### config.mk
export PLATFORM = ihp-sg13g2
export DESIGN_NAME = reversi_flip_scan
export DESIGN_NICKNAME = d
export VERILOG_FILES = /design/src/rtl/reversi_flip_scan.sv
export SDC_FILE = /design/constraint.sdc
export NUM_CORES = 1
export LEC_CHECK = 0
export ABC_CLOCK_PERIOD_IN_PS = 2410
export BUFFER_PORTS_ARGS = -buffer_cell sg13g2_buf_2
export CORE_MARGIN = 20
export CORE_UTILIZATION = 45
export CTS_CLUSTER_SIZE = 7
export DETAILED_ROUTE_END_ITERATION = 10
export GPL_ROUTABILITY_DRIVEN = 1
export PLACE_DENSITY = 0.7
export SLEW_MARGIN = 0
export SYNTH_ARGS = -nofsm -noshare
export SYNTH_HDL_FRONTEND = slang
export SYNTH_SLANG_ARGS = --single-unit
### constraint.sdc
create_clock -name clk -period 2.41 [get_ports clk]
set_input_delay 0.482 -clock clk [delete_from_list [all_inputs] [get_ports clk]]
set_output_delay 0.482 -clock clk [all_outputs]
set_load 0.01 [all_outputs]
### src/rtl/reversi_flip_scan.sv
// ---------------------------------------------------------------------------
// reversi_flip_scan
//
// Sequential move evaluator for a reversi board. A start pulse in IDLE
// snapshots the 192-bit board, the target cell (x, y) and the side to move.
// The block then walks the eight directions, one cell per clock. It reports
// whether the move is legal and which cells the move reverses.
//
// Ports
//   clk         in   1    clock
//   resetn      in   1    synchronous, active-low reset
//   start       in   1    request pulse, sampled only in IDLE
//   board       in   192  cell n at [3n+2:3n], n = y*8+x
//                         codes: 000 empty, 100 enable, 110 white, 111 black
//   x, y        in   3    target column / row
//   set_black   in   1    side to move: 1 = black, 0 = white
//   busy        out  1    high in any state other than IDLE
//   done        out  1    one-cycle pulse; results are valid from this cycle
//   valid       out  1    move is legal
//   flip_mask   out  64   bit n set = cell n is reversed
//   flip_count  out  7    popcount of flip_mask
//
// Build option
//   REVERSI_FLIP_COUNT_EN  when defined, a run-length counter drives
//                          flip_count. When undefined, flip_count is tied to 0.
// ---------------------------------------------------------------------------
module reversi_flip_scan (
  input  logic         clk,
  input  logic         resetn,
  input  logic         start,
  input  logic [191:0] board,
  input  logic [2:0]   x,
  input  logic [2:0]   y,
  input  logic         set_black,
  output logic         busy,
  output logic         done,
  output logic         valid,
  output logic [63:0]  flip_mask,
  output logic [6:0]   flip_count
);

  typedef enum logic [1:0] {IDLE, CHECK, SCAN, DONE} state_t;

  state_t state_reg, state_next;

  logic [191:0]      board_reg;
  logic [2:0]        tx_reg, ty_reg;
  logic              black_reg;
  logic [2:0]        dir_reg;
  logic signed [3:0] cx_reg, cy_reg;
  logic [63:0]       acc_reg, run_reg;
  logic              valid_reg;
  logic [63:0]       mask_reg;

  // Strobes issued by the FSM and consumed by the datapath.
  logic load, step, commit, end_dir, finish, reject;

  // Direction vector for the current dir.
  logic signed [3:0] dx, dy;
  always_comb begin
    dx = 4'sd0;
    dy = 4'sd0;
    case (dir_reg)
      3'd0: begin dx =  4'sd0; dy = -4'sd1; end  // N
      3'd1: begin dx =  4'sd1; dy = -4'sd1; end  // NE
      3'd2: begin dx =  4'sd1; dy =  4'sd0; end  // E
      3'd3: begin dx =  4'sd1; dy =  4'sd1; end  // SE
      3'd4: begin dx =  4'sd0; dy =  4'sd1; end  // S
      3'd5: begin dx = -4'sd1; dy =  4'sd1; end  // SW
      3'd6: begin dx = -4'sd1; dy =  4'sd0; end  // W
      default: begin dx = -4'sd1; dy = -4'sd1; end  // NW
    endcase
  end

  // Next cell under examination. The cursor stays in 0..7, so next lies in
  // -1..8. Both -1 (1111) and 8 (1000) have bit 3 set, so bit 3 alone marks
  // off-board. That keeps row wrap from happening.
  logic signed [3:0] nx, ny;
  logic              off_board;
  logic [5:0]        cell_idx;
  logic [7:0]        cell_base;
  logic [2:0]        cell_code;
  logic [63:0]       cell_bit;
  logic [7:0]        tgt_base;
  logic [2:0]        tgt_code;
  logic [2:0]        own_code, opp_code;
  logic              tgt_occupied;

  always_comb begin
    nx           = cx_reg + dx;
    ny           = cy_reg + dy;
    off_board    = nx[3] | ny[3];
    cell_idx     = {ny[2:0], nx[2:0]};
    cell_base    = {2'b00, cell_idx} * 8'd3;
    cell_code    = board_reg[cell_base +: 3];
    cell_bit     = 64'd1 << cell_idx;
    tgt_base     = {2'b00, ty_reg, tx_reg} * 8'd3;
    tgt_code     = board_reg[tgt_base +: 3];
    // 110 and 111 are stones. Every other code counts as a free target.
    tgt_occupied = (tgt_code[2:1] == 2'b11);
    own_code     = black_reg ? 3'b111 : 3'b110;
    opp_code     = black_reg ? 3'b110 : 3'b111;
  end

  // FSM state register.
  always_ff @(posedge clk) begin
    if (!resetn) state_reg <= IDLE;
    else         state_reg <= state_next;
  end

  // FSM next-state and strobes.
  always_comb begin
    state_next = state_reg;
    load       = 1'b0;
    step       = 1'b0;
    commit     = 1'b0;
    end_dir    = 1'b0;
    finish     = 1'b0;
    reject     = 1'b0;
    case (state_reg)
      IDLE: begin
        if (start) begin
          load       = 1'b1;
          state_next = CHECK;
        end
      end
      CHECK: begin
        if (tgt_occupied) begin
          reject     = 1'b1;
          state_next = DONE;
        end else begin
          state_next = SCAN;
        end
      end
      SCAN: begin
        if (off_board) begin
          end_dir = 1'b1;
        end else if (cell_code == opp_code) begin
          step = 1'b1;
        end else if (cell_code == own_code) begin
          commit  = (run_reg != 64'd0);
          end_dir = 1'b1;
        end else begin
          end_dir = 1'b1;
        end
        if (end_dir && (dir_reg == 3'd7)) begin
          finish     = 1'b1;
          state_next = DONE;
        end
      end
      DONE:    state_next = IDLE;
      default: state_next = IDLE;
    endcase
  end

  // The mask that is committed on the final cycle, including a run that
  // closes in that same cycle.
  logic [63:0] acc_final;
  assign acc_final = commit ? (acc_reg | run_reg) : acc_reg;

  // Datapath.
  always_ff @(posedge clk) begin
    if (!resetn) begin
      board_reg <= '0;
      tx_reg    <= '0;
      ty_reg    <= '0;
      black_reg <= 1'b0;
      dir_reg   <= '0;
      cx_reg    <= '0;
      cy_reg    <= '0;
      acc_reg   <= '0;
      run_reg   <= '0;
      valid_reg <= 1'b0;
      mask_reg  <= '0;
    end else begin
      if (load) begin
        board_reg <= board;
        tx_reg    <= x;
        ty_reg    <= y;
        black_reg <= set_black;
        acc_reg   <= '0;
        run_reg   <= '0;
        dir_reg   <= '0;
        cx_reg    <= {1'b0, x};
        cy_reg    <= {1'b0, y};
      end
      if (step) begin
        run_reg <= run_reg | cell_bit;
        cx_reg  <= nx;
        cy_reg  <= ny;
      end
      if (commit) acc_reg <= acc_reg | run_reg;
      if (end_dir) begin
        run_reg <= '0;
        cx_reg  <= {1'b0, tx_reg};
        cy_reg  <= {1'b0, ty_reg};
        dir_reg <= dir_reg + 3'd1;
      end
      // The results are registered on entry to DONE so that they are
      // already visible while done is high.
      if (reject) begin
        valid_reg <= 1'b0;
        mask_reg  <= '0;
      end
      if (finish) begin
        valid_reg <= (acc_final != 64'd0);
        mask_reg  <= acc_final;
      end
    end
  end

`ifdef REVERSI_FLIP_COUNT_EN
  // len_reg counts the opponent cells in the current run. When the run
  // closes on an own stone, len_reg is added to the total.
  logic [2:0] len_reg;
  logic [6:0] cnt_reg;
  logic [6:0] count_reg;

  always_ff @(posedge clk) begin
    if (!resetn) begin
      len_reg   <= '0;
      cnt_reg   <= '0;
      count_reg <= '0;
    end else begin
      if (load) begin
        len_reg <= '0;
        cnt_reg <= '0;
      end
      if (step)    len_reg <= len_reg + 3'd1;
      if (commit)  cnt_reg <= cnt_reg + {4'b0000, len_reg};
      if (end_dir) len_reg <= '0;
      if (reject)  count_reg <= '0;
      if (finish)  count_reg <= commit ? (cnt_reg + {4'b0000, len_reg}) : cnt_reg;
    end
  end

  assign flip_count = count_reg;
`else
  assign flip_count = 7'd0;
`endif

  assign busy      = (state_reg != IDLE);
  assign done      = (state_reg == DONE);
  assign valid     = valid_reg;
  assign flip_mask = mask_reg;

endmodule

==> flow_summary.yaml, run 1 <==
run_status:
  status: "finished, violations left"
  violations: "max-fanout violations, negative setup slack"
synthesis:
  yosys_warnings: 1
  postSynthAreaPerCell_um2: 16.6
  synth_comb_area_leader: "simple AND/OR/NAND/NOR gates"
  ys_seq_area_share_pct: 47.9
  synth_xor_area_share_pct: 0.423
  synthFlopType: "dfrbpq_1"
  synth_area_um2: 41200
  synth-compound-area-share_pct: 16.2
  synth_mux_area_share_pct: 7.74
  synthCells: 2474
  yosys.area_share.simple_pct: 18.3
  synth-seq-cells: 403
  synth.distinct_cells: 40
worst_setup_path:
  worst-path-stages: 17
  critPathSlowestCell: "mux4_1"
  rr_endpoint: "flip_mask[5]$_SDFFE_PN0P_"
  worstPathRequired_ns: 2.57
  crit_type: "reg -> reg"
  crit_family: "buffers and inverters"
  r2r_start: "dir_reg[2]$_SDFFE_PN0P_"
  arrival_ns: 2.68
  crit_chain: "buf_2, xor2_1, buf_8, buf_4, mux2_1, mux4_1, nand2_1, and3_1, o21ai_1, buf_1, nor4_2, and2_2, buf_16, buf_16, buf_1, a21oi_2, a221oi_1"
  reg2regPathDepth: 17
  slowest_delay_ns: 0.21
  critPathLaunchType: "register"
  cp-end-kind: "register"
  r2r_setup_slack_ns: -0.11
  critPathLaunch: "dir_reg[2]$_SDFFE_PN0P_"
  crit_fanout: 6
  cp_num_buf_inv: 7
  endpoint: "flip_mask[5]$_SDFFE_PN0P_"
clock_tree:
  htreeDepth: 4
  numCtsBuffers: 75
  tritoncts: "done"
  clock_sinks: 403
  clockBufferDepth: 3
  root_buffer: "buf_16"
  clk_pin_slew_worst_paths_ns: 0.03
  insertion_delay_ns: 0.32
sta:
  maxSlewViolCount: 0
  fin_tns_setup_ns: -9.25
  fin_hold_ws_ns: 0.293
  worstMarginPinSlew_ns: 0.592
  finalSetupViolations: 161
  hold_violations: 0
  final.setup.worst_slack_ns: -0.114
  clock.fmax_ghz: 0.396
  fin_skew_ns: 0.00888
  drv_fanout: 1
  period_share_pct: 105
  rsz0062_at_grt: "true"
  slew_headroom_pct: 76.4
  period_needed_ns: 2.52
route:
  dr.pass1.iters: 5
  metal4WireLength_um: 7060
  ant_nets: 0
  wl_metal3_um: 46600
  wl_um: 107000
  remaining_drc_errors: 0
  wl_per_cell_um: 30.5
  viasPerCell: 6.16
  vias: 21643
  drt_iter0_drc: 1258
  wl_metal2_um: 53500
placed_design:
  place_ws_ns: -0.322
  gp_congestion: 0.594
  dpl.hpwl_um: 85600
  place.port_buffers: 268
  place_area_um2: 47900
  dp.cells: 3372
layout:
  n_antenna_cell: 0
  area.sequential_um2: 19800
  stdcell_area_um2: 53900
  largest_register_ffs: 192
  finalNonFillerCells: 3513
  layout-drive-gt1-share_pct: 19.2
  multi_input_area_um2: 17900
  fillers: 4612
  syn_to_final_growth_pct: 30.8
  nets: 3710
die:
  die_y_um: 343
  taps: 0
  chipWidth_um: 343
  start_util_pct: 45.7
  core-area_um2: 90200
  rows: 79
  die-area_um2: 117000
  io_pins: 276
global_routing:
  grt_max_degree: 17
  grt.overflow.total: 0
  antenna_found_initial: 0
  grt_pass1_wl_um: 158000
  grt_pass1_vias: 21582
  grtUsageTotal_pct: 11.5
power_and_ir_drop:
  leakage_uw: 2.66
  p_per_area_nw_per_um2: 349
  ir_drop_v: 0.0102
run:
  cap_viol_max_count: 0
min_path:
  hp-class: "reg -> reg"
cells in the mapped netlist, types with 7 or more instances:
cell      instances  area [um2]
a21o_1           14         178
a21oi_1         294        2670
a21oi_2          33         479
a221oi_1         88        1280
a22oi_1          92         998
and2_1           26         236
buf_1           136         987
buf_16           11         499
buf_2            27         245
buf_4            37         537
buf_8            42         991
dfrbpq_1        403       19700
inv_1           105         572
mux2_1           75        1360
mux4_1           48        1830
nand2_1         531        3850
nand2b_1         15         136
nand3_1          70         635
nand4_1          54         588
nor2_1          146        1060
nor2b_1           8        72.6
nor3_1            9        81.6
nor4_1           42         457
o21ai_1         118        1070
xnor2_1           7         102
power breakdown:
| group | internal [uW] | switching (uW) |
|---|---|---|
| sequential | 9360 | 169 |
| combinational | 1000 | 1160 |
| clock | 4900 | 2210 |
| total | 15300 | 3540 |
through the flow:
step                      total power [uW]  utilization [%]
after detailed placement             11500             53.1
after global placement               11400             53.1
after CTS                            18700             58.5
after floorplan                      10800                -
after global routing                 19300             59.8
final                                18800             59.8
worst register-to-register path: cells and delay by family, from the launching register on:
family,cells,stage delay [ns]
AND/OR/NAND/NOR,4,0.56
XOR/XNOR,1,0.16
buffers and inverters,7,0.71
flip-flops,1,0.20
multiplexers,2,0.38
AO/OA/AOI/OAI,3,0.34
timing repair:
item,in CTS,in global routing
hold buffers,0,0
setup buffers,28,36
resized for setup,129,121
pin swaps,87,90
endpoints found under the setup margin,202,201
layer usage:
| metal | share of wire, % | GRT usage [%] |
|---|---|---|
| Metal5 | 0.13 | 0 |
| Metal2 | 50 | 28.2 |
| Metal4 | 6.6 | 0.847 |
| Metal3 | 43 | 18.2 |
layout make-up:
cell class	count	share of cell area, %
sequential	403	36.7
timing repair buffer	802	16.6
clock buffer	82	6.86
inverter	107	1.10
tie	410	5.52
multi-input combinational	1709	33.2
placed cells by master (no fill, tap or decap), types with 3 or more instances in the layout:
master and instances:
nor3_2 6, nor4_1 37, a221oi_1 88, nand2_1 530
tiehi 403, and2_2 3, nor4_2 6, mux4_1 48
or2_2 3, dfrbpq_1 398, o21ai_1 118, nand2b_1 15
a22oi_1 92, nor2b_1 8, and3_1 5, nor3_1 4
or3_1 5, a21oi_2 54, nand3b_1 3, and4_1 4
buf_16 106, buf_1 323, mux2_1 75, nor2_2 30
buf_4 27, nor2_1 120, nand3_1 70, xor2_1 5
nand4_1 54, buf_2 343, a21oi_1 273, dfrbpq_2 5
buf_8 85, a21o_1 14, xnor2_1 7, and2_1 23
nand2_2 3, inv_1 105, tielo 7
cells by family after synthesis:
group                  count (synthesis)
AO/OA/AOI/OAI                        639
XOR/XNOR                              12
buffers and inverters                360
flip-flops                           403
multiplexers                         123
other                                  2
AND/OR/NAND/NOR                      935
worst min-delay path by stage:
stage / start / to / slack (ns) / cells past startpoint
floorplan: board_reg[48]$_SDFFE_PN0P_ / board_reg[48]$_SDFFE_PN0P_ / 0.28 / 2
global placement: board_reg[73]$_SDFFE_PN0P_ / board_reg[73]$_SDFFE_PN0P_ / 0.29 / 2
detailed placement: board_reg[82]$_SDFFE_PN0P_ / board_reg[82]$_SDFFE_PN0P_ / 0.29 / 2
CTS: board[153] / board_reg[153]$_SDFFE_PN0P_ / 0.28 / 3
global route: board[153] / board_reg[153]$_SDFFE_PN0P_ / 0.29 / 3
finish: board_reg[82]$_SDFFE_PN0P_ / board_reg[82]$_SDFFE_PN0P_ / 0.29 / 2
Power figures use the tool's default switching activity.
==> run 2: changes to the inputs <==
Settings changed: ABC_AREA from default to 1, PLACE_DENSITY 0.7 to 0.71.
==> flow_summary.yaml, run 2 <==
layout:
  final_cell_mix: "tiehi, dfrbpq_1, buf_2"
  syn_to_final_growth_pct: 34.2
  nets: 3740
  n_antenna_cell: 0
  layout_commonest_cell: "tiehi"
  area.sequential_um2: 19700
  multi_input_area_um2: 14800
  largest_register_ffs: 192
  layout-drive-gt1-share_pct: 22.2
  fillers: 4286
  utilization_pct: 61.4
  finalNonFillerCells: 3543
global_routing:
  grt.overflow.total: 0
  grt_pass1_wl_um: 144000
  grt_pass1_vias: 20575
  grt_max_degree: 17
  grtUsageTotal_pct: 11.1
  antenna_found_initial: 0
min_path:
  holdPathStages: 2
  hp-class: "reg -> reg"
  min_from: "board_reg[183]$_SDFFE_PN0P_"
  min_to: "board_reg[183]$_SDFFE_PN0P_"
power_and_ir_drop:
  switching_share_pct: 23.7
  p_per_area_nw_per_um2: 430
  leakage_uw: 2.40
  p_comb_share_pct: 21.6
  pwr-share-seq_pct: 46.1
  ir_drop_v: 0.0243
  pwr-share-clk_pct: 32.3
  design_power_total_uw: 22100
  p_switching_uw: 5220
  p_int_uw: 16800
synthesis:
  synth_area_um2: 38200
  synth.distinct_cells: 34
  synth-seq-cells: 403
  yosys_warnings: 1
  postSynthAreaPerCell_um2: 15.2
  synthFlopType: "dfrbpq_1"
  yosys.area.top_type: "dfrbpq_1"
  synth_top_area_share_pct: 51.7
  synthTopCellsByCount: "dfrbpq_1, inv_1, a21oi_1, nand3_1, o21ai_1"
  synthCells: 2513
  yosysMostFrequentCell: "dfrbpq_1"
  ys_seq_area_share_pct: 51.7
  synthTopCellsByArea: "dfrbpq_1, a21oi_1, nand3_1"
worst_setup_path:
  arrival_ns: 2.85
  reg2regPathDepth: 27
  worstPathRequired_ns: 2.60
  r2r_start: "dir_reg[0]$_SDFFE_PN0P_"
  crit_type: "reg -> reg"
  cp-end-kind: "register"
  critPathLaunchType: "register"
  rr_endpoint: "run_reg[29]$_SDFFE_PP0P_"
  r2r_setup_slack_ns: -0.25
  crit_fanout: 7
route:
  viasPerCell: 5.74
  drt_iter0_drc: 1227
  wl_um: 97200
  vias: 20354
  remaining_drc_errors: 0
  wl_per_cell_um: 27.4
  ant_nets: 0
  dr.pass1.iters: 5
clock_tree:
  hold_buffers: 0
  numCtsBuffers: 75
  root_buffer: "buf_16"
  tritoncts: "done"
  clockBufferDepth: 3
  clk_pin_slew_worst_paths_ns: 0.02
  insertion_delay_ns: 0.32
  htreeDepth: 4
  clock_sinks: 403
run:
  cap_viol_max_count: 0
sta:
  worstMarginPinSlew_ns: 0.345
  period_share_pct: 110
  maxSlewViolCount: 0
  slew_headroom_pct: 86.2
  hold_violations: 0
  fin_skew_ns: 0.0111
  period_needed_ns: 2.66
  drv_fanout: 1
  clock.fmax_ghz: 0.376
  rsz0062_at_grt: "true"
  finalSetupViolations: 161
  final.setup.worst_slack_ns: -0.250
  fin_hold_ws_ns: 0.294
  fin_tns_setup_ns: -24.86
die:
  die_y_um: 331
  io_pins: 276
  chipWidth_um: 331
  rows: 76
  start_util_pct: 45.7
  die-area_um2: 110000
  core-area_um2: 83600
  taps: 0
run_status:
  status: "finished, violations left"
  violations: "max-fanout violations, negative setup slack"
placed_design:
  place.port_buffers: 268
  dpl.hpwl_um: 76300
  dp.cells: 3427
  gp_congestion: 0.576
[run 2: kinds of logic (layout without fill, tap and decap cells)]
group	count (synthesis)	after routing	synth area share [%]
AO/OA/AOI/OAI	627	627	15.3
other	2	410	0.0380
buffers and inverters	537	1159	11.2
XOR/XNOR	8	8	0.304
AND/OR/NAND/NOR	936	936	21.5
flip-flops	403	403	51.7
[run 2: how the worst max path moves through the flow]
| stage | startpoint | slack (ns) | endpoint | cells past startpoint |
|---|---|---|---|---|
| 6_report | dir_reg[0]$_SDFFE_PN0P_ | -0.25 | run_reg[29]$_SDFFE_PP0P_ | 27 |
| 5_1_grt | dir_reg[0]$_SDFFE_PN0P_ | -0.42 | valid$_SDFFE_PN0P_ | 28 |
| 4_1_cts | dir_reg[0]$_SDFFE_PN0P_ | -0.19 | valid$_SDFFE_PN0P_ | 30 |
| 3_5_place_dp | dir_reg[0]$_SDFFE_PN0P_ | -0.44 | valid$_SDFFE_PN0P_ | 28 |
| 3_3_place_gp | dir_reg[0]$_SDFFE_PN0P_ | -0.37 | valid$_SDFFE_PN0P_ | 28 |
| 2_1_floorplan | dir_reg[0]$_SDFFE_PN0P_ | 0.07 | flip_mask[54]$_SDFFE_PN0P_ | 30 |
[run 2: cell type report]
class	instances	area share, %
tie cells	410	5.80
inverters	331	3.60
multi-input cells	1571	28.8
flip-flops and latches	403	38.5
repair buffers	746	16.1
clock buffers	82	7.21
[run 2: per-stage QoR]
stage	area, um2	setup slack [ns]
3_3_place_gp	45400	-0.368
6_report	51300	-0.250
2_1_floorplan	41200	0.0708
3_5_place_dp	45400	-0.445
4_1_cts	49900	-0.190
5_1_grt	51300	-0.425
[run 2: repair_timing]
item | in CTS | in global routing
pin swaps | 31 | 83
hold endpoints to repair | 0 | 0
setup buffers | 25 | 25
setup endpoints to repair | 202 | 203
gates resized for setup | 97 | 244
[run 2: power groups by stage]
stage	Sequential (uW)	Clock, uW	Combinational, uW
finish	10200	7130	4770
CTS	10200	7150	4270
detailed placement	10200	0	4000
floorplan	10100	0	2580
global placement	10200	0	3900
global route	10200	7420	5140
[run 2: routing by layer]
layer | GRT usage, % | vias up | wire, um | part of all wire (%)
Metal1 | - | 10325 | - | -
Metal2 | 26.8 | 9240 | 48800 | 50
Metal3 | 17.9 | 772 | 42700 | 44
Metal4 | 0.672 | 17 | 5560 | 5.7
Metal5 | 0 | - | 92 | 0.095
[run 2: worst max-delay path, cell delays in order, from the launching register on]
cell and delay [ns]:
dfrbpq_2 0.20, nor2_2 0.13, nor2b_2 0.08, nand2_2 0.05, nand2_2 0.08, nand2_2 0.04
nand2_2 0.05, nor2_2 0.08, buf_2 0.11, buf_8 0.08, buf_8 0.07, nand2_1 0.04
nand3_1 0.04, nand3_1 0.09, nand3_1 0.06, nand3_1 0.18, nand3_1 0.09, nor2b_2 0.19
buf_2 0.12, nand2_2 0.07, nand2_2 0.09, inv_8 0.04, nor2_2 0.13, nand2_2 0.11
buf_8 0.12, buf_4 0.08, buf_8 0.08, nor2_2 0.06
==> run 3: changes to the inputs <==
Settings changed: MAX_ROUTING_LAYER from default to Metal4, PLACE_DENSITY 0.71 to 0.73.
==> flow_summary.yaml, run 3 (synthesized netlist as in run 2, its figures left out) <==
worst_setup_path:
  arrival_ns: 2.93
  crit_top_cell: "nand3_1"
  r2r_start: "dir_reg[0]$_SDFFE_PN0P_"
  crit_type: "reg -> reg"
  worstPathRequired_ns: 2.60
  rr_endpoint: "valid$_SDFFE_PN0P_"
  critPathLaunchType: "register"
  endpoint: "valid$_SDFFE_PN0P_"
  crit_fanout: 7
  critPathLaunch: "dir_reg[0]$_SDFFE_PN0P_"
  critPathSlowestCell: "dfrbpq_2"
  r2r_setup_slack_ns: -0.33
  slowest_delay_ns: 0.19
  cp-end-kind: "register"
  reg2regPathDepth: 29
sta:
  worstMarginPinSlew_ns: 0.328
  clock.fmax_ghz: 0.365
  slew_headroom_pct: 86.9
  fin_hold_ws_ns: 0.289
  period_share_pct: 114
  maxSlewViolCount: 0
  rsz0062_at_grt: "true"
  fin_skew_ns: 0.0102
  final.setup.worst_slack_ns: -0.326
  drv_fanout: 1
  hold_violations: 0
  period_needed_ns: 2.74
  finalSetupViolations: 193
die:
  die_y_um: 331
  start_util_pct: 45.7
  rows: 76
  taps: 0
  io_pins: 276
  core-area_um2: 83600
  chipWidth_um: 331
  die-area_um2: 110000
layout:
  layout-drive-gt1-share_pct: 23.6
  layout_commonest_cell: "tiehi"
  syn_to_final_growth_pct: 37.3
  nets: 3754
  n_antenna_cell: 0
  largest_register_ffs: 192
  area.sequential_um2: 19700
  final_cell_mix: "tiehi, dfrbpq_1, buf_2"
  multi_input_area_um2: 15000
  stdcell_area_um2: 52500
  utilization_pct: 62.8
  fillers: 4095
route:
  wl_um: 99200
  ant_nets: 0
  remaining_drc_errors: 0
  vias: 20845
  drt_iter0_drc: 1628
  dr.pass1.iters: 5
  wl_per_cell_um: 27.9
  viasPerCell: 5.86
power_and_ir_drop:
  leakage_uw: 2.37
  ir_drop_v: 0.00918
  p_per_area_nw_per_um2: 427
clock_tree:
  root_buffer: "buf_16"
  hold_buffers: 0
  numCtsBuffers: 75
  clock_sinks: 403
  clockBufferDepth: 3
  htreeDepth: 4
  insertion_delay_ns: 0.32
  tritoncts: "done"
  clk_pin_slew_worst_paths_ns: 0.02
global_routing:
  antenna_found_initial: 0
  grt_pass1_vias: 20756
  grt.overflow.total: 0
  grt_pass1_wl_um: 147000
  grtUsageTotal_pct: 15.6
  grt_max_degree: 17
placed_design:
  dpl.hpwl_um: 75900
  place_ws_ns: -0.468
  place_area_um2: 45500
  gp_congestion: 0.725
  place.port_buffers: 268
run:
  cap_viol_max_count: 0
run_status:
  violations: "max-fanout violations, negative setup slack"
  status: "finished, violations left"
min_path:
  hp-class: "reg -> reg"
run 3: cell types whose count changed in the layout (fill, tap and decap cells not counted), sizes merged:
cell,previous run,this run
buf,828,842
run 3: critical path: cells and delay by family, from the launching register on:
kind	cells	cell delay [ns]
and+or+nand+nor	17	1.23
AOI/OAI and AO/OA	2	0.13
DFF	1	0.19
buffers and inverters	8	0.79
xor gates and xnor gates	2	0.26
run 3: cell type report:
cell class                 count  area share [%]
inverter                     331            3.52
timing repair buffer         760            17.5
multi-input combinational   1571            28.6
sequential                   403            37.6
tie                          410            5.67
clock buffer                  82            7.05
run 3: per-layer routing:
metal / vias up / wire length (um) / share of wire (%) / GRT usage [%]
Metal5: - / 0 / 0 / -
Metal4: 0 / 6580 / 6.6 / 0.487
Metal3: 1003 / 42900 / 43 / 17.8
Metal2: 9503 / 49800 / 50 / 27.8
Metal1: 10339 / - / - / -
run 3: where the power goes:
part | switching [uW] | internal (uW)
Combinational | 2770 | 2310
Sequential | 314 | 9850
Clock | 2220 | 4900
Total | 5310 | 17100
run 3: how the worst min path moves through the flow:
stage / from / cells past startpoint / end
CTS: board[26] / 3 / board_reg[26]$_SDFFE_PN0P_
finish: board_reg[117]$_SDFFE_PN0P_ / 2 / board_reg[117]$_SDFFE_PN0P_
floorplan: board_reg[117]$_SDFFE_PN0P_ / 2 / board_reg[117]$_SDFFE_PN0P_
global route: board[34] / 3 / board_reg[34]$_SDFFE_PN0P_
detailed placement: board_reg[117]$_SDFFE_PN0P_ / 2 / board_reg[117]$_SDFFE_PN0P_
global placement: board_reg[135]$_SDFFE_PN0P_ / 2 / board_reg[135]$_SDFFE_PN0P_
run 3: stage by stage:
| step | std cells | total power [uW] | TNS (ns) |
|---|---|---|---|
| global route | 3557 | 23100 | -64.52 |
| CTS | 3541 | 21800 | -30.96 |
| floorplan | 2921 | 12600 | 0 |
| detailed placement | 3429 | 14200 | -68.20 |
| finish | 3557 | 22400 | -33.12 |
| global placement | 3429 | 14100 | -47.73 |
run 3: what timing repair did:
item / in CTS / in global routing
setup endpoints to repair: 203 / 203
cloned: 0 / 0
resized for setup: 229 / 219
setup buffers: 38 / 40
pin swaps: 84 / 99
